The PDK used here is IHP SG13G2 with a modified .lib file: the timing, capacitance and power values were changed, while the .lef, .gds and wire RC files are unchanged. All results below are for the modified .lib, and differ from what the original PDK gives.

## src/rtl/guess_game_ctrl.sv

```systemverilog
// Two-player guess-number sequencer: secret/guess entry, positional compare,
// turn counting and sticky win/lose flags.
module guess_game_ctrl #(
    parameter int unsigned MIN_LEN   = 4,
    parameter int unsigned MAX_LEN   = 7,
    parameter int unsigned MAX_TURNS = 3
) (
    input  logic       clk,
    input  logic       reset,
    input  logic       I1,
    input  logic       I2,
    input  logic       I3,
    input  logic       I4,
    input  logic       enter,
    output logic [2:0] state,
    output logic [3:0] numa,
    output logic [3:0] numb,
    output logic [3:0] turn,
    output logic [3:0] hits,
    output logic       result_valid,
    output logic       win,
    output logic       lose,
    output logic       equal,
    output logic       bigger,
    output logic       smaller,
    output logic       key_ack
);

    typedef enum logic [2:0] {
        ENTER_A = 3'd0,
        ENTER_B = 3'd1,
        COMPARE = 3'd2,
        DONE    = 3'd3
    } state_t;

    localparam logic [3:0] MIN_L   = 4'(MIN_LEN);
    localparam logic [3:0] LAST_L  = 4'(MAX_LEN - 1);
    localparam logic [3:0] TURNS_L = 4'(MAX_TURNS);

    state_t     cur, nxt;
    logic [1:0] secret [MAX_LEN];
    logic [1:0] guess  [MAX_LEN];
    logic       key;
    logic [1:0] sym;
    logic       store_a, store_b;
    logic [3:0] hit_cnt, min_len;
    logic       match, lose_now;

    always_comb begin
        key = I1 | I2 | I3 | I4;
        sym = 2'd3;
        if (I1)      sym = 2'd0;
        else if (I2) sym = 2'd1;
        else if (I3) sym = 2'd2;
    end

    // Only indices below the shorter length count, so stale guess entries
    // from an earlier turn never need clearing.
    always_comb begin
        hit_cnt = '0;
        min_len = (numa < numb) ? numa : numb;
        for (int unsigned i = 0; i < MAX_LEN; i++) begin
            if (i < 32'(min_len) && secret[i] == guess[i]) hit_cnt = hit_cnt + 4'd1;
        end
        match    = (numa == numb) && (hit_cnt == numa);
        lose_now = (turn + 4'd1) == TURNS_L;
    end

    always_ff @(posedge clk) begin
        if (!reset) cur <= ENTER_A;
        else        cur <= nxt;
    end

    always_comb begin
        nxt     = cur;
        store_a = 1'b0;
        store_b = 1'b0;
        unique case (cur)
            ENTER_A: begin
                if (key) begin
                    store_a = 1'b1;
                    if (numa == LAST_L) nxt = ENTER_B;
                end else if (enter && numa >= MIN_L) begin
                    nxt = ENTER_B;
                end
            end
            ENTER_B: begin
                if (key) begin
                    store_b = 1'b1;
                    if (numb == LAST_L) nxt = COMPARE;
                end else if (enter && numb >= MIN_L) begin
                    nxt = COMPARE;
                end
            end
            COMPARE: nxt = (match || lose_now) ? DONE : ENTER_B;
            default: nxt = DONE;
        endcase
    end

    always_ff @(posedge clk) begin
        for (int unsigned i = 0; i < MAX_LEN; i++) begin
            if (store_a && 32'(numa) == i) secret[i] <= sym;
            if (store_b && 32'(numb) == i) guess[i]  <= sym;
        end
    end

    always_ff @(posedge clk) begin
        if (!reset) begin
            numa         <= '0;
            numb         <= '0;
            turn         <= '0;
            hits         <= '0;
            result_valid <= 1'b0;
            win          <= 1'b0;
            lose         <= 1'b0;
            equal        <= 1'b0;
            bigger       <= 1'b0;
            smaller      <= 1'b0;
            key_ack      <= 1'b0;
        end else begin
            key_ack      <= store_a | store_b;
            result_valid <= (cur == COMPARE);
            if (store_a) numa <= numa + 4'd1;
            if (store_b) numb <= numb + 4'd1;
            if (cur == COMPARE) begin
                hits    <= hit_cnt;
                equal   <= (numb == numa);
                bigger  <= (numb < numa);
                smaller <= (numb > numa);
                if (match) begin
                    win <= 1'b1;
                end else begin
                    turn <= turn + 4'd1;
                    if (lose_now) lose <= 1'b1;
                    else          numb <= '0;
                end
            end
        end
    end

    assign state = cur;

endmodule

```

## config.mk

```make
export PLATFORM = ihp-sg13g2
export DESIGN_NAME = guess_game_ctrl
export DESIGN_NICKNAME = d
export VERILOG_FILES = /design/src/rtl/guess_game_ctrl.sv
export SDC_FILE = /design/constraint.sdc
export NUM_CORES = 1
export LEC_CHECK = 0
export ABC_AREA = 1
export BUFFER_PORTS_ARGS = -buffer_cell sg13g2_buf_4
export CORE_ASPECT_RATIO = 0.9
export CORE_MARGIN = 20
export CORE_UTILIZATION = 40
export CTS_BUF_LIST = sg13g2_buf_8
export DETAILED_ROUTE_END_ITERATION = 10
export LIB_FILES = /design/modified/sg13g2_stdcell_typ_1p20V_25C.lib
export PLACE_DENSITY = 0.61
export SKIP_LAST_GASP = 1
export SLEW_MARGIN = 30
export SYNTH_ARGS = -nofsm -noshare
export SYNTH_HDL_FRONTEND = slang
export SYNTH_SLANG_ARGS = --single-unit
```

## constraint.sdc

```tcl
create_clock -name clk -period 3.6 [get_ports clk]
set_clock_uncertainty 0.2 [all_clocks]
set_input_delay 0.18 -clock clk [delete_from_list [all_inputs] [get_ports clk]]
set_output_delay 0.18 -clock clk [all_outputs]
set_load 0.01 [all_outputs]
```

## ihp-sg13g2_excerpts/config.mk

```make
# Excerpt of ihp-sg13g2/config.mk
# A value set with ?= is a default, which the design's own settings replace.
export DONT_USE_CELLS += \
sg13g2_lgcp_1 \
sg13g2_sighold \
sg13g2_slgcp_1 \
sg13g2_dfrbp_2
export MIN_ROUTING_LAYER    ?= Metal2
export MAX_ROUTING_LAYER    ?= Metal5
```

## ihp-sg13g2_excerpts/tech.lef

```lef
# Excerpt of ihp-sg13g2/lef/sg13g2_tech.lef
LAYER Metal2
  TYPE ROUTING ;
  DIRECTION VERTICAL ;
  PITCH 0.48 ;
  WIDTH 0.20 ;
END Metal2
LAYER Metal3
  TYPE ROUTING ;
  DIRECTION HORIZONTAL ;
  PITCH 0.42 ;
  WIDTH 0.20 ;
END Metal3
LAYER Metal4
  TYPE ROUTING ;
  DIRECTION VERTICAL ;
  PITCH 0.48 ;
  WIDTH 0.20 ;
END Metal4
LAYER Metal5
  TYPE ROUTING ;
  DIRECTION HORIZONTAL ;
  PITCH 0.42 ;
  WIDTH 0.20 ;
END Metal5
# Excerpt of ihp-sg13g2/lef/sg13g2_stdcell.lef
SITE CoreSite
  CLASS CORE ;
  SIZE 0.48 BY 3.78 ;
END CoreSite
```

## ihp-sg13g2_excerpts/setRC.tcl

```tcl
# Excerpt of ihp-sg13g2/setRC.tcl
# kohm/um and pF/um, for estimates until the routed wires are extracted.
set_layer_rc -layer Metal2 -resistance 2.53519E-03 -capacitance 1.69121E-04
set_layer_rc -layer Metal3 -resistance 1.54329E-03 -capacitance 1.82832E-04
set_layer_rc -layer Metal4 -resistance 6.31424E-04 -capacitance 1.66454E-04
set_layer_rc -layer Metal5 -resistance 6.84051E-04 -capacitance 8.57431E-05
set_wire_rc -signal -resistance 2.07259E-03 -capacitance 1.73072E-04
set_wire_rc -clock -resistance 2.48603E-03 -capacitance 1.44812E-04
```

## ihp-sg13g2_excerpts/modified/cells.lib

```liberty
/* modified .lib (not the original values) */
/* Excerpt of the modified library that the flow read. It holds, for a selection of cell families,
   the type with the most total area after synthesis of run 1. Some cells of the worst setup path
   after layout of run 1 are included. Delay tables are given for some arcs of that path, cut to the
   rows and columns near its slews and loads. The other tables are samples, cut to their first index
   points. Everything else is left out. */
/* /design/modified/sg13g2_stdcell_typ_1p20V_25C.lib (modified) */
library (sg13g2_stdcell_typ_1p20V_25C) {
  delay_model : table_lookup;
  capacitive_load_unit (1,pf);
  leakage_power_unit : "1pW";
  time_unit : "1ns";
  voltage_unit : "1V";
  nom_voltage : 1.2;
  power_lut_template (POWER_7x7ds1) {
    variable_1 : input_transition_time;
    variable_2 : total_output_net_capacitance;
  }
  lu_table_template (TIMING_DELAY_7x7ds1) {
    variable_1 : input_net_transition;
    variable_2 : total_output_net_capacitance;
  }
  power_lut_template (passive_POWER_7x1ds1) {
    variable_1 : input_transition_time;
  }
  cell (sg13g2_a21oi_1) {
    area : 9.072;
    cell_leakage_power : 103.029;
    pin (Y) {
      direction : "output";
      function : "!((A1*A2)+B1)";
      timing () {
        related_pin : "A1";
        timing_sense : negative_unate;
        timing_type : combinational;
        cell_rise (TIMING_DELAY_7x7ds1) {
          index_1 ("0.0186, 0.0966, 0.174");
          index_2 ("0.001, 0.0234");
          values ( \
            "0.0497248, 0.189425", \
            "0.0770067, 0.223832", \
            "0.0919408, 0.252759" \
          );
        }
      }
    }
    pin (A1) {
      direction : "input";
      capacitance : 0.00322489;
    }
    pin (A2) {
      direction : "input";
      capacitance : 0.00326295;
    }
    pin (B1) {
      direction : "input";
      capacitance : 0.00307977;
    }
  }
  cell (sg13g2_and2_1) {
    area : 9.072;
    cell_leakage_power : 137.61;
    pin (X) {
      direction : "output";
      function : "(A*B)";
      timing () {
        related_pin : "A";
        timing_sense : positive_unate;
        timing_type : combinational;
        cell_rise (TIMING_DELAY_7x7ds1) {
          index_1 ("0.0186, 0.0966");
          index_2 ("0.001, 0.0234");
          values ( \
            "0.0497231, 0.101311", \
            "0.0738654, 0.126184" \
          );
        }
      }
    }
    pin (A) {
      direction : "input";
      capacitance : 0.00231373;
    }
    pin (B) {
      direction : "input";
      capacitance : 0.00230787;
    }
  }
  cell (sg13g2_buf_1) {
    area : 7.2576;
    pin (X) {
      direction : "output";
      function : "A";
      timing () {
        related_pin : "A";
        timing_sense : positive_unate;
        timing_type : combinational;
        cell_rise (TIMING_DELAY_7x7ds1) {
          index_1 ("0.0966, 0.174, 0.3294");
          index_2 ("0.0234, 0.039");
          values ( \
            "0.214888, 0.27774", \
            "0.245922, 0.308654", \
            "0.291894, 0.354508" \
          );
        }
      }
    }
    pin (A) {
      direction : "input";
      capacitance : 0.00224076;
    }
  }
  cell (sg13g2_buf_16) {
    area : 45.36;
    cell_leakage_power : 1620.91;
    pin (X) {
      direction : "output";
      function : "A";
    }
    pin (A) {
      direction : "input";
      capacitance : 0.0168794;
    }
  }
  cell (sg13g2_dfrbpq_1) {
    area : 48.9888;
    cell_leakage_power : 678.986;
    pin (Q) {
      direction : "output";
      function : "IQ";
      timing () {
        related_pin : "CLK";
        timing_sense : non_unate;
        timing_type : rising_edge;
        cell_rise (TIMING_DELAY_7x7ds1) {
          index_1 ("0.0186, 0.0966");
          index_2 ("0.039, 0.0648");
          values ( \
            "0.243682, 0.309803", \
            "0.278883, 0.344674" \
          );
        }
      }
    }
    pin (CLK) {
      direction : "input";
      capacitance : 0.00360058;
      internal_power () {
        rise_power (passive_POWER_7x1ds1) {
          index_1 ("0.0186, 0.0966, 0.174");
          values ( \
            "0.0130352, 0.0125794, 0.0126105" \
          );
        }
      }
    }
    pin (D) {
      direction : "input";
      capacitance : 0.00184551;
    }
    pin (RESET_B) {
      direction : "input";
      capacitance : 0.00661266;
    }
    ff (IQ,IQN) {
      clear : "RESET_B'";
      clocked_on : "CLK";
      next_state : "D";
    }
  }
  cell (sg13g2_inv_1) {
    area : 5.4432;
    cell_leakage_power : 59.223;
    pin (Y) {
      direction : "output";
      function : "!(A)";
      timing () {
        related_pin : "A";
        timing_sense : negative_unate;
        timing_type : combinational;
        cell_rise (TIMING_DELAY_7x7ds1) {
          index_1 ("0.0186, 0.0966, 0.174");
          index_2 ("0.001, 0.0234");
          values ( \
            "0.0289962, 0.119705", \
            "0.0561651, 0.179604", \
            "0.0697376, 0.227052" \
          );
        }
      }
    }
    pin (A) {
      direction : "input";
      capacitance : 0.00352696;
    }
  }
  cell (sg13g2_nand2_1) {
    area : 7.2576;
    cell_leakage_power : 115.369;
    pin (Y) {
      direction : "output";
      function : "!(A*B)";
      internal_power () {
        related_pin : "B";
        rise_power (POWER_7x7ds1) {
          index_1 ("0.0186, 0.0966");
          index_2 ("0.001, 0.0234, 0.039");
          values ( \
            "0.00130434, 0.001403, 0.00138649", \
            "0.00120234, 0.00131197, 0.00131545" \
          );
        }
      }
    }
    pin (A) {
      direction : "input";
      capacitance : 0.00300137;
    }
    pin (B) {
      direction : "input";
      capacitance : 0.00309724;
    }
  }
  cell (sg13g2_nand2_2) {
    area : 10.8864;
    pin (Y) {
      direction : "output";
      function : "!(A*B)";
      timing () {
        related_pin : "A";
        timing_sense : negative_unate;
        timing_type : combinational;
        cell_fall (TIMING_DELAY_7x7ds1) {
          index_1 ("0.0186, 0.0966, 0.174");
          index_2 ("0.001, 0.0468, 0.078");
          values ( \
            "0.0205417, 0.0950804, 0.144289", \
            "0.0360115, 0.125715, 0.175521", \
            "0.04474, 0.152324, 0.205186" \
          );
        }
      }
    }
    pin (A) {
      direction : "input";
      capacitance : 0.00581528;
    }
    pin (B) {
      direction : "input";
      capacitance : 0.00594166;
    }
  }
  cell (sg13g2_nand3_1) {
    area : 9.072;
    pin (Y) {
      direction : "output";
      function : "!(A*B*C)";
      timing () {
        related_pin : "A";
        timing_sense : negative_unate;
        timing_type : combinational;
        cell_rise (TIMING_DELAY_7x7ds1) {
          index_1 ("0.0186, 0.0966, 0.174");
          index_2 ("0.001, 0.0234");
          values ( \
            "0.0189578, 0.0661465", \
            "0.0364777, 0.0979523", \
            "0.0451715, 0.123227" \
          );
        }
        cell_fall (TIMING_DELAY_7x7ds1) {
          index_1 ("0.0186, 0.0966");
          index_2 ("0.001, 0.0234, 0.039");
          values ( \
            "0.0325079, 0.13338, 0.202246", \
            "0.0513712, 0.16064, 0.229899" \
          );
        }
      }
    }
    pin (A) {
      direction : "input";
      capacitance : 0.00299496;
    }
    pin (B) {
      direction : "input";
      capacitance : 0.00312987;
    }
    pin (C) {
      direction : "input";
      capacitance : 0.00309834;
    }
  }
  cell (sg13g2_nor2_1) {
    area : 7.2576;
    cell_leakage_power : 67.168;
    pin (Y) {
      direction : "output";
      function : "!(A+B)";
      internal_power () {
        related_pin : "B";
        rise_power (POWER_7x7ds1) {
          index_1 ("0.0186, 0.0966");
          index_2 ("0.001, 0.0234");
          values ( \
            "0.00156733, 0.00186049", \
            "0.0015088, 0.00168276" \
          );
        }
      }
    }
    pin (A) {
      direction : "input";
      capacitance : 0.00270621;
    }
    pin (B) {
      direction : "input";
      capacitance : 0.00259796;
    }
  }
  cell (sg13g2_nor2_2) {
    area : 10.8864;
    pin (Y) {
      direction : "output";
      function : "!(A+B)";
      timing () {
        related_pin : "B";
        timing_sense : negative_unate;
        timing_type : combinational;
        cell_fall (TIMING_DELAY_7x7ds1) {
          index_1 ("0.0186, 0.0966");
          index_2 ("0.0234, 0.039");
          values ( \
            "0.0371361, 0.0507428", \
            "0.0678988, 0.0853632" \
          );
        }
      }
    }
    pin (A) {
      direction : "input";
      capacitance : 0.00516495;
    }
    pin (B) {
      direction : "input";
      capacitance : 0.00498784;
    }
  }
  cell (sg13g2_nor2b_1) {
    area : 9.072;
    pin (Y) {
      direction : "output";
      function : "!(A+!B_N)";
      timing () {
        related_pin : "A";
        timing_sense : negative_unate;
        timing_type : combinational;
        cell_fall (TIMING_DELAY_7x7ds1) {
          index_1 ("0.0186, 0.0966");
          index_2 ("0.001, 0.0234");
          values ( \
            "0.0170546, 0.0574958", \
            "0.0336018, 0.0934346" \
          );
        }
      }
    }
    pin (A) {
      direction : "input";
      capacitance : 0.0026019;
    }
    pin (B_N) {
      direction : "input";
      capacitance : 0.00201668;
    }
  }
  cell (sg13g2_o21ai_1) {
    area : 9.072;
    cell_leakage_power : 163.366;
    pin (Y) {
      direction : "output";
      function : "!((A1+A2)*B1)";
      timing () {
        related_pin : "A1";
        timing_sense : negative_unate;
        timing_type : combinational;
        cell_rise (TIMING_DELAY_7x7ds1) {
          index_1 ("0.0186, 0.0966");
          index_2 ("0.001, 0.0234");
          values ( \
            "0.0541416, 0.181138", \
            "0.0772321, 0.207386" \
          );
        }
      }
    }
    pin (A1) {
      direction : "input";
      capacitance : 0.00367499;
    }
    pin (A2) {
      direction : "input";
      capacitance : 0.00364125;
    }
    pin (B1) {
      direction : "input";
      capacitance : 0.0034985;
    }
  }
  cell (sg13g2_or2_1) {
    area : 9.072;
    cell_leakage_power : 108.001;
    pin (X) {
      direction : "output";
      function : "(A+B)";
      timing () {
        related_pin : "A";
        timing_sense : positive_unate;
        timing_type : combinational;
        cell_rise (TIMING_DELAY_7x7ds1) {
          index_1 ("0.0186, 0.0966, 0.174");
          index_2 ("0.001, 0.0234");
          values ( \
            "0.0450934, 0.0978728", \
            "0.0748243, 0.128022", \
            "0.0939976, 0.147891" \
          );
        }
      }
    }
    pin (A) {
      direction : "input";
      capacitance : 0.00293781;
    }
    pin (B) {
      direction : "input";
      capacitance : 0.00273357;
    }
  }
  cell (sg13g2_tiehi) {
    area : 7.2576;
    cell_leakage_power : 69.6793;
    pin (L_HI) {
      direction : "output";
      function : "1";
    }
  }
  cell (sg13g2_xor2_1) {
    area : 14.5152;
    cell_leakage_power : 231.021;
    pin (X) {
      direction : "output";
      function : "(A^B)";
      timing () {
        related_pin : "A";
        timing_sense : non_unate;
        timing_type : combinational;
        cell_rise (TIMING_DELAY_7x7ds1) {
          index_1 ("0.0186, 0.0966");
          index_2 ("0.001, 0.0234, 0.039");
          values ( \
            "0.0546154, 0.17732, 0.261361", \
            "0.0812258, 0.208103, 0.292417" \
          );
        }
      }
    }
    pin (A) {
      direction : "input";
      capacitance : 0.00597508;
    }
    pin (B) {
      direction : "input";
      capacitance : 0.00534103;
    }
  }
}
```

The following results are with the modified .lib, not the original.
Use of the excerpt's cells after synthesis of run 1
- instances and area (cell type ; count ; area (sq um)):
    dfrbpq_1 ; 52 ; 2547.4
    nor2_1 ; 77 ; 558.8
    nand2_1 ; 69 ; 500.8
    a21oi_1 ; 34 ; 308.4
    nand3_1 ; 30 ; 272.2
    nand2_2 ; 18 ; 196.0
    o21ai_1 ; 21 ; 190.5
    inv_1 ; 30 ; 163.3
    xor2_1 ; 9 ; 130.6
    nor2b_1 ; 12 ; 108.9
    buf_16 ; 2 ; 90.7
    nor2_2 ; 5 ; 54.4
    buf_1 ; 5 ; 36.3
    and2_1 ; 1 ; 9.1
    or2_1 ; 1 ; 9.1
    tiehi ; 1 ; 7.3
    types not in the excerpt (15) ; 48 ; 589.6
    total ; 415 ; 5773.4

Slew, load and delay along the final worst setup path of run 1
Loads are pin plus wire capacitance. Wire resistance can move a delay away from a plain table lookup.
- path kind: flip-flop to flip-flop
- launch clock arrival: 0.2740 ns
- arcs (cell type ; arc ; edges ; wire delay to the input (ns) ; input transition (ns) ; fanout ; load (pF) ; cell delay (ns) ; arrival at the output (ns)):
    dfrbpq_1 ; CLK -> Q ; rise -> rise ; 0.0000 ; 0.0514 ; 4 ; 0.0400 ; 0.2607 ; 0.5347
    buf_1 ; A -> X ; rise -> rise ; 0.0002 ; 0.1535 ; 7 ; 0.0356 ; 0.2864 ; 0.8213
    nand2_2 ; B -> Y ; rise -> fall ; 0.0007 ; 0.2175 ; 1 ; 0.0063 ; 0.0679 ; 0.8899
    nand2_2 ; B -> Y ; fall -> rise ; 0.0000 ; 0.0391 ; 2 ; 0.0098 ; 0.0329 ; 0.9229
    nand2_1 ; A -> Y ; rise -> fall ; 0.0000 ; 0.0265 ; 1 ; 0.0066 ; 0.0416 ; 0.9646
    nand2_2 ; B -> Y ; fall -> rise ; 0.0001 ; 0.0365 ; 1 ; 0.0068 ; 0.0288 ; 0.9934
    nand2_2 ; A -> Y ; rise -> fall ; 0.0000 ; 0.0221 ; 7 ; 0.0313 ; 0.0707 ; 1.0642
    nand3_1 ; A -> Y ; fall -> rise ; 0.0004 ; 0.0755 ; 2 ; 0.0105 ; 0.0562 ; 1.1207
    nand3_1 ; B -> Y ; rise -> fall ; 0.0001 ; 0.0606 ; 8 ; 0.0300 ; 0.1823 ; 1.3031
    nor2_1 ; A -> Y ; fall -> rise ; 0.0004 ; 0.1944 ; 1 ; 0.0035 ; 0.0764 ; 1.3800
    nor2b_1 ; A -> Y ; rise -> fall ; 0.0000 ; 0.0517 ; 1 ; 0.0068 ; 0.0366 ; 1.4166
    nand2_2 ; A -> Y ; fall -> rise ; 0.0001 ; 0.0266 ; 4 ; 0.0186 ; 0.0360 ; 1.4526
    nand2_2 ; A -> Y ; rise -> fall ; 0.0002 ; 0.0372 ; 2 ; 0.0083 ; 0.0367 ; 1.4896
    nand2_1 ; A -> Y ; fall -> rise ; 0.0001 ; 0.0300 ; 1 ; 0.0052 ; 0.0285 ; 1.5182
    nand3_1 ; A -> Y ; rise -> fall ; 0.0000 ; 0.0306 ; 6 ; 0.0249 ; 0.1440 ; 1.6622
    nand3_1 ; B -> Y ; fall -> rise ; 0.0002 ; 0.1630 ; 2 ; 0.0082 ; 0.0747 ; 1.7371
    nand3_1 ; B -> Y ; rise -> fall ; 0.0001 ; 0.0547 ; 8 ; 0.0320 ; 0.1891 ; 1.9263
    nand2_1 ; A -> Y ; fall -> rise ; 0.0003 ; 0.2052 ; 2 ; 0.0091 ; 0.0732 ; 1.9998
    nand2_1 ; A -> Y ; rise -> fall ; 0.0001 ; 0.0577 ; 2 ; 0.0074 ; 0.0526 ; 2.0525
    nand3_1 ; A -> Y ; fall -> rise ; 0.0001 ; 0.0439 ; 1 ; 0.0040 ; 0.0317 ; 2.0842
    nor2b_2 ; B_N -> Y ; rise -> rise ; 0.0000 ; 0.0454 ; 2 ; 0.0108 ; 0.0942 ; 2.1784
    nand3_1 ; B -> Y ; rise -> fall ; 0.0001 ; 0.0488 ; 3 ; 0.0205 ; 0.1360 ; 2.3145
    nand2_2 ; A -> Y ; fall -> rise ; 0.0006 ; 0.1387 ; 5 ; 0.0232 ; 0.0695 ; 2.3847
    nor2_2 ; B -> Y ; rise -> fall ; 0.0002 ; 0.0679 ; 4 ; 0.0248 ; 0.0579 ; 2.4428
    nor3_2 ; C -> Y ; fall -> rise ; 0.0003 ; 0.0702 ; 1 ; 0.0050 ; 0.0624 ; 2.5055
- arrival time: 2.5055 ns
- data required time: 3.5617 ns
- path slack: 1.0562 ns

The following results are with the modified .lib, not the original.
==> summary.txt, run 1 <==
Detailed routing
  – Iteration-0 DRC count of the detailed router: 84
  – Vias after detailed routing: 2691
  – Total Routed Length: 10.5 mm
  – Detail-routed via count per cell: 5.27
  – Wirelength per Cell: 20.5 um
  – Remaining number of nets flagged by the antenna check after routing: 0
  – Pre-antenna DRT Iters: 4
  – Number of remaining DRC errors: 0

Layout
  – Register Area: 2550 um^2
  – Nets: 516
  – Final Util: 48.5%
  – Count of inserted antenna diode cells: 0
  – Relative area change from synthesis to final layout: 16.3%
  – Fraction of final layout cells with drive strength greater than 1: 15.1%
  – Fillers: 877
  – Leading cell types in the layout, fill and taps excluded: 77 x nor2_1, 69 x nand2_1, 52 x dfrbpq_1, 52 x tiehi
  – Multi-input gate area in the final layout: 2750 um^2
  – Leading cell type in the layout, fill and taps excluded: nor2_1

STA
  – Pins over their fanout limit: 0
  – Measured slew at the worst slew-check pin: 344 ps
  – Endpoints failing setup: 0
  – PnR worst setup slack: 1060 ps
  – Peak Freq: 393 MHz
  – Relative slew margins: 86.3%
  – Final period utilization: 70.7%
  – Max-slew violation count: 0
  – Setup repair after global routing missed its margin: false
  – Setup_tns: 0 ps
  – Hold violation count in the final report: 0
  – Hold slack final: 36.3 ps
  – Time the worst path needs with I/O delays and setup: 2540 ps

Yosys
  – Proportion of synthesized chip area in sequential cells: 44.1%
  – XOR/XNOR Fraction of Synth Area: 3.27%
  – Synthesized area divided by synthesized cell count: 13.9 um^2
  – Summed instance area of the synthesized netlist: 5770 um^2
  – Post-synthesis share of cell area spent on and, or, nand and nor gates: 35.4%
  – Fraction of the mapped netlist area in compound gates: 8.83%
  – Multiplexer fraction of the synthesized cell area: 0%
  – Number of distinct library cells after synthesis: 31
  – Number of warnings printed during yosys synthesis: 1
  – Dominant combinational cell family by area after synthesis: simple AND/OR/NAND/NOR gates
  – Flip-flop and latch count after synthesis: 52
  – Cells after Synth: 415

Placement
  – Pre-CTS worst setup slack: 1070 ps
  – RD Place Congestion: 0.504
  – Number of port buffers: 30
  – Post-DP HPWL: 8.54 mm

Min path
  – Hold-critical path depth: 5
  – Worst Hold Path EP: key_ack
  – Class of the most critical hold timing path: in -> reg
  – Worst min-delay path startpoint: I4

Power
  – LEAKAGE: 558 nW
  – Worst-case vdd ir drop: 3.55 mV
  – Ratio of total power to cell area: 273 nW/um^2

Global route
  – Antenna violations before repair: 0
  – GR Overflow Total: 0
  – First-pass GRT wire length: 17.0 mm
  – Pin count of the biggest net entering global routing: 9
  – Total Routing Usage GR: 5.79%
  – Via count of the first global-routing pass: 2814

Critical path
  – Worst setup startpoint: numa[1]
  – Worst Reg-to-Reg Cells: 24
  – Arrival time of data at the critical path endpoint: 2510 ps
  – Worst R2R Setup Slack: 1060 ps
  – Reg2reg end: numb[1]
  – Maximum fanout count along the critical path: 8
  – Data required time of the critical path: 3560 ps
  – Worst reg2reg startpoint: numa[1]
  – Critical path startpoint category: flip-flop
  – Crit Path Category: reg -> reg
  – Nature of the critical path endpoint: flip-flop

Clocking
  – Maximum level of the CTS H-tree: 3
  – Worst-Skew Late Latency: 270 ps
  – Resize count post-CTS: 0
  – Number of sinks handled by clock tree synthesis: 52
  – CTS tree: built
  – Total of hold buffers inserted after clock tree synthesis: 3
  – Clk root buf: buf_8
  – Total clock buffers created by CTS: 9
  – Clock transition at the registers of the reported paths: 50 ps
  – Maximum number of buffers from clock root to sink: 2
  – Number of post-CTS setup repair buffers: 0

Die
  – Total core area: 13800 um^2
  – Standard-cell row count: 29
  – Initial Util: 41.7%
  – Total number of tap cells: 0
  – Ports placed on the boundary: 33
  – Die span in y: 154 um
  – Die Outline Area: 25700 um^2
  – Horizontal die dimension: 167 um

Status
  – Status: completed

Run
  – Reported max-cap violation count: 0
[power breakdown]
part	total (mW)	internal, mW	switching, mW
combinational	0.386	0.137	0.249
sequential	1.16	1.10	0.0543
clock	0.294	0.128	0.165
[synth_stat cells]
master     n  area [um^2]
nor2b_2    3         38.1
nor2_2     5         54.4
nand2b_1   3         27.2
a22oi_1    1         10.8
nor2b_1   12          109
buf_16     2         90.7
inv_1     30          163
nand2_2   18          196
tielo      1         7.26
buf_4      2         29.0
buf_8      3         70.8
buf_1      5         36.3
nand3b_1   1         12.7
nor2_1    77          559
inv_4      1         10.9
nand3_1   30          272
inv_2      4         29.0
dfrbpq_1  52         2550
nor4_1     4         43.5
nand4_1    4         43.5
xor2_1     9          131
inv_8      2         36.3
xnor2_1    4         58.1
or2_1      1         9.07
and2_1     1         9.07
nor3_1    10         90.7
o21ai_1   21          191
nor3_2     5         81.6
tiehi      1         7.26
a21oi_1   34          308
nand2_1   69          501
[how the worst max path moves through the flow]
stage                          to  slack, ps  cells past startpoint
after global routing      numb[1]        790                     24
after detailed placement  numb[1]       1070                     24
after CTS                 numb[1]       1050                     24
after floorplan           numb[0]       1440                     29
final                     numb[1]       1060                     24
after global placement    numb[2]       1170                     24
[flip-flops by register name, indices dropped and copies added, names as in the netlist]
signal        flops
guess            14
secret           14
numa              4
numb              4
turn              4
hits              3
state             2
bigger            1
equal             1
key_ack           1
lose              1
result_valid      1
smaller           1
win               1
[final cells by class]
cell class              count  share of cell area [%]
tie cells                  54                    5.84
repair buffers             43                    8.30
flip-flops and latches     52                    37.9
clock inverters             4                   0.324
clock buffers               9                    3.16
inverters                  37                    3.57
multi-input cells         312                    40.9
[logic make-up after synthesis]
| logic type | Yosys count |
|---|---|
| compound gates | 56 |
| xor+xnor | 13 |
| buf+inv | 49 |
| flops | 52 |
| other cells | 2 |
| simple gates | 243 |
[worst max-delay path, cell delays in order, from the launching register on]
cell and delay (ps):
dfrbpq_1 260, buf_1 290, nand2_2 70, nand2_2 30, nand2_1 40, nand2_2 30
nand2_2 70, nand3_1 60, nand3_1 180, nor2_1 80, nor2b_1 40, nand2_2 40
nand2_2 40, nand2_1 30, nand3_1 140, nand3_1 70, nand3_1 190, nand2_1 70
nand2_1 50, nand3_1 30, nor2b_2 90, nand3_1 140, nand2_2 70, nor2_2 60
nor3_2 60
[routing by layer]
metal,track usage [%],routed length [um],up-vias
Metal4,0,150,0
Metal2,13.8,5520,1149
Metal1,-,-,1511
Metal3,9.79,4820,31
Metal5,0,0,-
[through the flow]
step	instance area [um^2]	total power, mW	cells
2_1_floorplan	6150	1.46	467
3_3_place_gp	6430	1.55	495
3_5_place_dp	6430	1.56	495
4_1_cts	6720	1.85	511
5_1_grt	6720	1.94	511
6_report	6720	1.84	511
Note: power is estimated with default switching activity, not from simulation.
==> inputs of run 2 (changes only) <==
- clock period: 3.6 -> 2.45 ns (I/O delays scaled with it)
The following results are with the modified .lib, not the original.
==> summary.txt, run 2 (synthesized netlist as in run 1, its figures left out) <==
Global route
  – GR Overflow Total: 0 (unchanged)
  – Antenna violations before repair: 0 (unchanged)
  – Total Routing Usage GR: 5.81% (+0.023 points)
  – First-pass GRT wire length: 17.3 mm (+1.7%)
  – Via count of the first global-routing pass: 2878 (+2.3%)
  – Pin count of the biggest net entering global routing: 9 (unchanged)

Critical path
  – Nature of the critical path endpoint: flip-flop
  – Crit Path Category: reg -> reg
  – Maximum fanout count along the critical path: 8 (unchanged)
  – Largest incremental delay on the critical path: 230 ps (-60 ps)
  – Bufs and invs on worst path: 1 (unchanged)
  – Critical path startpoint category: flip-flop
  – Cell repeated most along the worst path: nand2_2
  – Top delay family on crit path: simple AND/OR/NAND/NOR gates
  – Arrival time of data at the critical path endpoint: 2250 ps (-260 ps)
  – Cell with the largest stage delay on the worst path: dfrbpq_2
  – Data required time of the critical path: 2410 ps (-1150 ps)

Detailed routing
  – Wirelength per Cell: 19.9 um (-3.2%)
  – Pre-antenna DRT Iters: 4 (unchanged)
  – Vias after detailed routing: 2817 (+4.7%)
  – Detail-routed via count per cell: 5.17 (-1.8%)
  – Total Routed Length: 10.8 mm (+3.3%)
  – Iteration-0 DRC count of the detailed router: 119 (+42%)
  – Remaining number of nets flagged by the antenna check after routing: 0 (unchanged)
  – Number of remaining DRC errors: 0 (unchanged)

Clocking
  – Maximum level of the CTS H-tree: 3 (unchanged)
  – Clk root buf: buf_8
  – Clock transition at the registers of the reported paths: 50 ps (about the same)
  – Worst-Skew Late Latency: 270 ps (about the same)
  – Number of sinks handled by clock tree synthesis: 52 (unchanged)
  – CTS tree: built
  – Total clock buffers created by CTS: 9 (unchanged)
  – Maximum number of buffers from clock root to sink: 2 (unchanged)

STA
  – Setup_tns: 0 ps (unchanged)
  – Relative slew margins: 88.3% (+2.0 points)
  – Endpoints failing setup: 0 (unchanged)
  – Max-slew violation count: 0 (unchanged)
  – Time the worst path needs with I/O delays and setup: 2280 ps (-263 ps)
  – Hold violation count in the final report: 0 (unchanged)
  – Pins over their fanout limit: 0 (unchanged)
  – Final period utilization: 93.1% (+22 points)
  – Peak Freq: 438 MHz (+12%)
  – Setup repair after global routing missed its margin: true
  – Hold slack final: 66.4 ps (+30.1 ps)
  – Measured slew at the worst slew-check pin: 293 ps (-50.9 ps)

Layout
  – Relative area change from synthesis to final layout: 21.7%
  – Nets: 550 (+6.6%)
  – Leading cell type in the layout, fill and taps excluded: nor2_1
  – Top flop regs: guess: 14 flops, secret: 14 flops
  – Count of inserted antenna diode cells: 0 (unchanged)
  – Final Util: 50.8% (+2.2 points)
  – Leading cell types in the layout, fill and taps excluded: 77 x nor2_1, 62 x nand2_1, 52 x tiehi
  – Post-route cell area: 7020 um^2 (+4.6%)
  – Fraction of final layout cells with drive strength greater than 1: 16.9% (+1.8 points)

Power
  – Total design power: 2.73 mW (+49%)
  – Worst-case vdd ir drop: 7.06 mV (+99%)
  – Ratio of total power to cell area: 388 nW/um^2 (+42%)
  – LEAKAGE: 547 nW (-2.1%)

Placement
  – Number of port buffers: 30 (unchanged)
  – RD Place Congestion: 0.504 (about the same)
  – Placement Cell Area: 6450 um^2 (+0.23%)
  – Post-DP HPWL: 8.43 mm (-1.3%)

Die
  – Ports placed on the boundary: 33 (unchanged)
  – Initial Util: 41.7% (unchanged)
  – Die span in y: 154 um (unchanged)
  – Horizontal die dimension: 167 um (unchanged)
  – Standard-cell row count: 29 (unchanged)
  – Total number of tap cells: 0 (unchanged)
  – Total core area: 13800 um^2 (unchanged)
  – Die Outline Area: 25700 um^2 (unchanged)

Status
  – Status: completed

Min path
  – Class of the most critical hold timing path: reg -> reg

Run
  – Reported max-cap violation count: 0 (unchanged)
run 2: power by group:
group | total, mW | switching (mW) | internal (mW)
logic | 0.595 | 0.380 | 0.215
registers | 1.70 | 0.0824 | 1.62
clock network | 0.428 | 0.239 | 0.188
run 2: worst min-delay path: stages (launching register included):
cell and delay, ps:
dfrbpq_1 170, nor2_1 50, nor2_1 30
run 2: layer usage:
metal	up-vias	global-route usage (%)	wire length, um
Metal5	-	0	0
Metal4	0	0	301
Metal3	48	9.85	4870
Metal2	1189	13.8	5660
Metal1	1580	-	-
run 2: worst paths after layout:
| check | start | to | slack, ps | cells past startpoint |
|---|---|---|---|---|
| worst min register to register | lose | lose | 70 | 2 |
| worst max register to register | numa[2] | numb[1] | 170 | 26 |
| worst max-delay path | numa[2] | numb[1] | 170 | 26 |
| worst min-delay path | lose | lose | 70 | 2 |
run 2: area by class of cell:
class / count / area, um^2
tie: 54 / 392
clock inverter: 4 / 21.8
multi-input combinational: 312 / 2780
clock buffer: 9 / 212
sequential: 52 / 2560
timing repair buffer: 77 / 822
inverter: 37 / 240
fill: 838 / 6810
run 2: timing repair:
action,4_1_cts,5_1_grt
setup buffers,0,30
hold buffers,5,0
endpoints found under the hold margin,6,0
gates resized for setup,0,15
setup endpoints to repair,0,11
run 2: per-stage QoR:
step	setup slack, ps	cells
detailed placement	48.5	497
floorplan	294	467
global placement	136	497
global route	-42.2	545
finish	169	545
CTS	35.6	515
==> inputs of run 3 (changes only) <==
- ABC_AREA: 1 -> unset
- CORE_MARGIN: 20 -> 30
The following results are with the modified .lib, not the original.
==> summary.txt, run 3 <==
Global route
  – Antenna violations before repair: 0 (unchanged)
  – Pin count of the biggest net entering global routing: 9 (unchanged)
  – First-pass GRT wire length: 21.1 mm (+22%)
  – Total Routing Usage GR: 5.28% (-0.53 points)
  – Via count of the first global-routing pass: 3345 (+16%)
  – GR Overflow Total: 0 (unchanged)

Die
  – Horizontal die dimension: 193 um (+16%)
  – Total number of tap cells: 0 (unchanged)
  – Ports placed on the boundary: 33 (unchanged)
  – Initial Util: 41.1% (-0.66 points)
  – Die Outline Area: 34700 um^2 (+35%)
  – Standard-cell row count: 31 (+6.9%)
  – Die span in y: 180 um (+17%)
  – Total core area: 15500 um^2 (+12%)

Yosys
  – Synthesized area divided by synthesized cell count: 15.7 um^2 (+13%)
  – Area leader, netlist: dfrbpq_1
  – Area share of the leading cell type in the synthesized netlist: 40.0% (-4.2 points)
  – Summed instance area of the synthesized netlist: 6370 um^2 (+10%)
  – Commonest register cell after synthesis: dfrbpq_1
  – Number of distinct library cells after synthesis: 37 (+19%)
  – Flip-flop and latch count after synthesis: 52 (unchanged)
  – Most common cell in the netlist: dfrbpq_1
  – Number of warnings printed during yosys synthesis: 1 (unchanged)
  – Top cells by area, synth: dfrbpq_1 40%, mux2_1 10%, xnor2_1 4.6%
  – Most frequent cells after synthesis: 52 x dfrbpq_1, 35 x mux2_1, 35 x nand2_1
  – Proportion of synthesized chip area in sequential cells: 40.0% (-4.2 points)
  – Cells after Synth: 405 (-2.4%)

Placement
  – Post-DP HPWL: 10.7 mm (+27%)
  – Number of port buffers: 30 (unchanged)
  – Placement Cell Area: 7470 um^2 (+16%)
  – Pre-CTS worst setup slack: -228 ps (-276 ps)
  – RD Place Congestion: 0.496 (-1.5%)

STA
  – Setup_tns: -1970 ps (-1970 ps)
  – Max-slew violation count: 0 (unchanged)
  – Peak Freq: 376 MHz (-14%)
  – Hold violation count in the final report: 0 (unchanged)
  – Measured slew at the worst slew-check pin: 387 ps (+94.1 ps)
  – Time the worst path needs with I/O delays and setup: 2660 ps (+380 ps)
  – Pins over their fanout limit: 0 (unchanged)
  – Final period utilization: 109% (+16 points)
  – Hold slack final: 76.4 ps (+9.95 ps)
  – Setup repair after global routing missed its margin: true
  – Relative slew margins: 84.6% (-3.8 points)
  – Endpoints failing setup: 12 (+12)
  – PnR worst setup slack: -211 ps (-380 ps)

Layout
  – Top flop regs: guess: 14 flops, secret: 14 flops
  – Nets: 579 (+5.3%)
  – Post-route cell area: 8140 um^2 (+16%)
  – Fraction of final layout cells with drive strength greater than 1: 14.8% (-2.1 points)
  – Count of inserted antenna diode cells: 0 (unchanged)
  – Leading cell type in the layout, fill and taps excluded: buf_1
  – Relative area change from synthesis to final layout: 27.7%
  – Leading cell types in the layout, fill and taps excluded: 81 x buf_1, 52 x tiehi, 46 x dfrbpq_1
  – Fillers: 943 (+13%)

Detailed routing
  – Post-route Metal2 wirelength: 7.37 mm (+30%)
  – Length of routed Metal3 wiring: 5.74 mm (+18%)
  – Wirelength per Cell: 23.4 um (+18%)
  – Iteration-0 DRC count of the detailed router: 114 (-4.2%)
  – Vias after detailed routing: 3277 (+16%)
  – Number of remaining DRC errors: 0 (unchanged)
  – Detail-routed via count per cell: 5.69 (+10%)
  – Total Routed Length: 13.5 mm (+24%)
  – Length of routed Metal4 wiring: 376 um (+25%)
  – Remaining number of nets flagged by the antenna check after routing: 0 (unchanged)
  – Pre-antenna DRT Iters: 4 (unchanged)

Clocking
  – Worst-Skew Late Latency: 270 ps (about the same)
  – Clk root buf: buf_8
  – Maximum number of buffers from clock root to sink: 2 (unchanged)
  – Maximum level of the CTS H-tree: 3 (unchanged)
  – Number of sinks handled by clock tree synthesis: 52 (unchanged)
  – Clock transition at the registers of the reported paths: 50 ps (about the same)
  – Total clock buffers created by CTS: 9 (unchanged)
  – CTS tree: built

Status
  – Status: finished with violations
  – Violated checks: setup timing

Critical path
  – Arrival time of data at the critical path endpoint: 2620 ps (+370 ps)
  – Crit Path Category: reg -> reg
  – Critical path startpoint category: flip-flop
  – Maximum fanout count along the critical path: 8 (unchanged)
  – Data required time of the critical path: 2410 ps (about the same)
  – Nature of the critical path endpoint: flip-flop

Run
  – Reported max-cap violation count: 0 (unchanged)

Power
  – LEAKAGE: 594 nW (+8.7%)
  – Worst-case vdd ir drop: 3.70 mV (-48%)
  – Ratio of total power to cell area: 349 nW/um^2 (-10%)

Min path
  – Class of the most critical hold timing path: reg -> reg
[run 3: layout make-up]
type	count	area (um^2)	share of cell area (%)
clock buffer	9	212	2.61
clock inverter	6	32.7	0.401
timing repair buffer	138	1480	18.1
sequential	52	2560	31.4
inverter	15	94.3	1.16
multi-input combinational	302	3370	41.4
tie	54	392	4.82
[run 3: layer usage]
| layer | vias to the layer above | GRT usage [%] | share of wire (%) |
|---|---|---|---|
| Metal4 | 0 | 0.0781 | 2.8 |
| Metal5 | - | 0 | 0 |
| Metal1 | 1736 | - | - |
| Metal3 | 76 | 8.29 | 43 |
| Metal2 | 1465 | 13.3 | 55 |
[run 3: power by group]
group | total (mW) | internal (mW) | switching [mW]
clock | 0.436 | 0.191 | 0.245
sequential | 1.69 | 1.60 | 0.0879
combinational | 0.714 | 0.324 | 0.389
[run 3: final timing paths]
check	start	to	slack [ps]	cells after the start
worst max register to register	numa[1]	turn[0]	-210	16
worst min-delay path	win	win	80	2
worst min register to register	win	win	80	2
worst max-delay path	numa[1]	turn[0]	-210	16
[run 3: kinds of logic (layout without fill, tap and decap cells)]
logic type      after synthesis  after routing  synth area share [%]
simple gates                165            165                  23.8
other cells                   2             54                 0.228
compound gates               77             77                  12.4
flops                        52             52                  40.0
buf+inv                      49            168                  7.97
mux                          35             35                  9.96
xor+xnor                     25             25                  5.69
[run 3: critical path, cell delays in order (launching register included)]
cell,delay [ps]
dfrbpq_2,230
nor2b_1,90
a221oi_1,160
a22oi_1,120
a221oi_1,270
buf_1,190
o21ai_1,50
a221oi_1,190
buf_1,180
or4_1,110
nor3_2,30
o21ai_1,100
a221oi_1,140
buf_8,180
buf_8,120
or3_1,120
a21oi_2,70
[run 3: metrics by stage]
stage,power (mW),util [%],cells
2_1_floorplan,2.16,-,457
3_3_place_gp,2.34,48.1,535
3_5_place_dp,2.37,48.1,535
4_1_cts,2.82,51.2,565
5_1_grt,2.96,52.4,576
6_report,2.84,52.4,576
[run 3: timing repair]
item                       in CTS  in global routing
setup buffers                   5                 11
gates resized for setup        10                 18
cloned                          0                  0
hold endpoints to repair       20                  0
setup endpoints to repair      11                 11
pin swaps                      17                 18
hold buffers                   10                  0
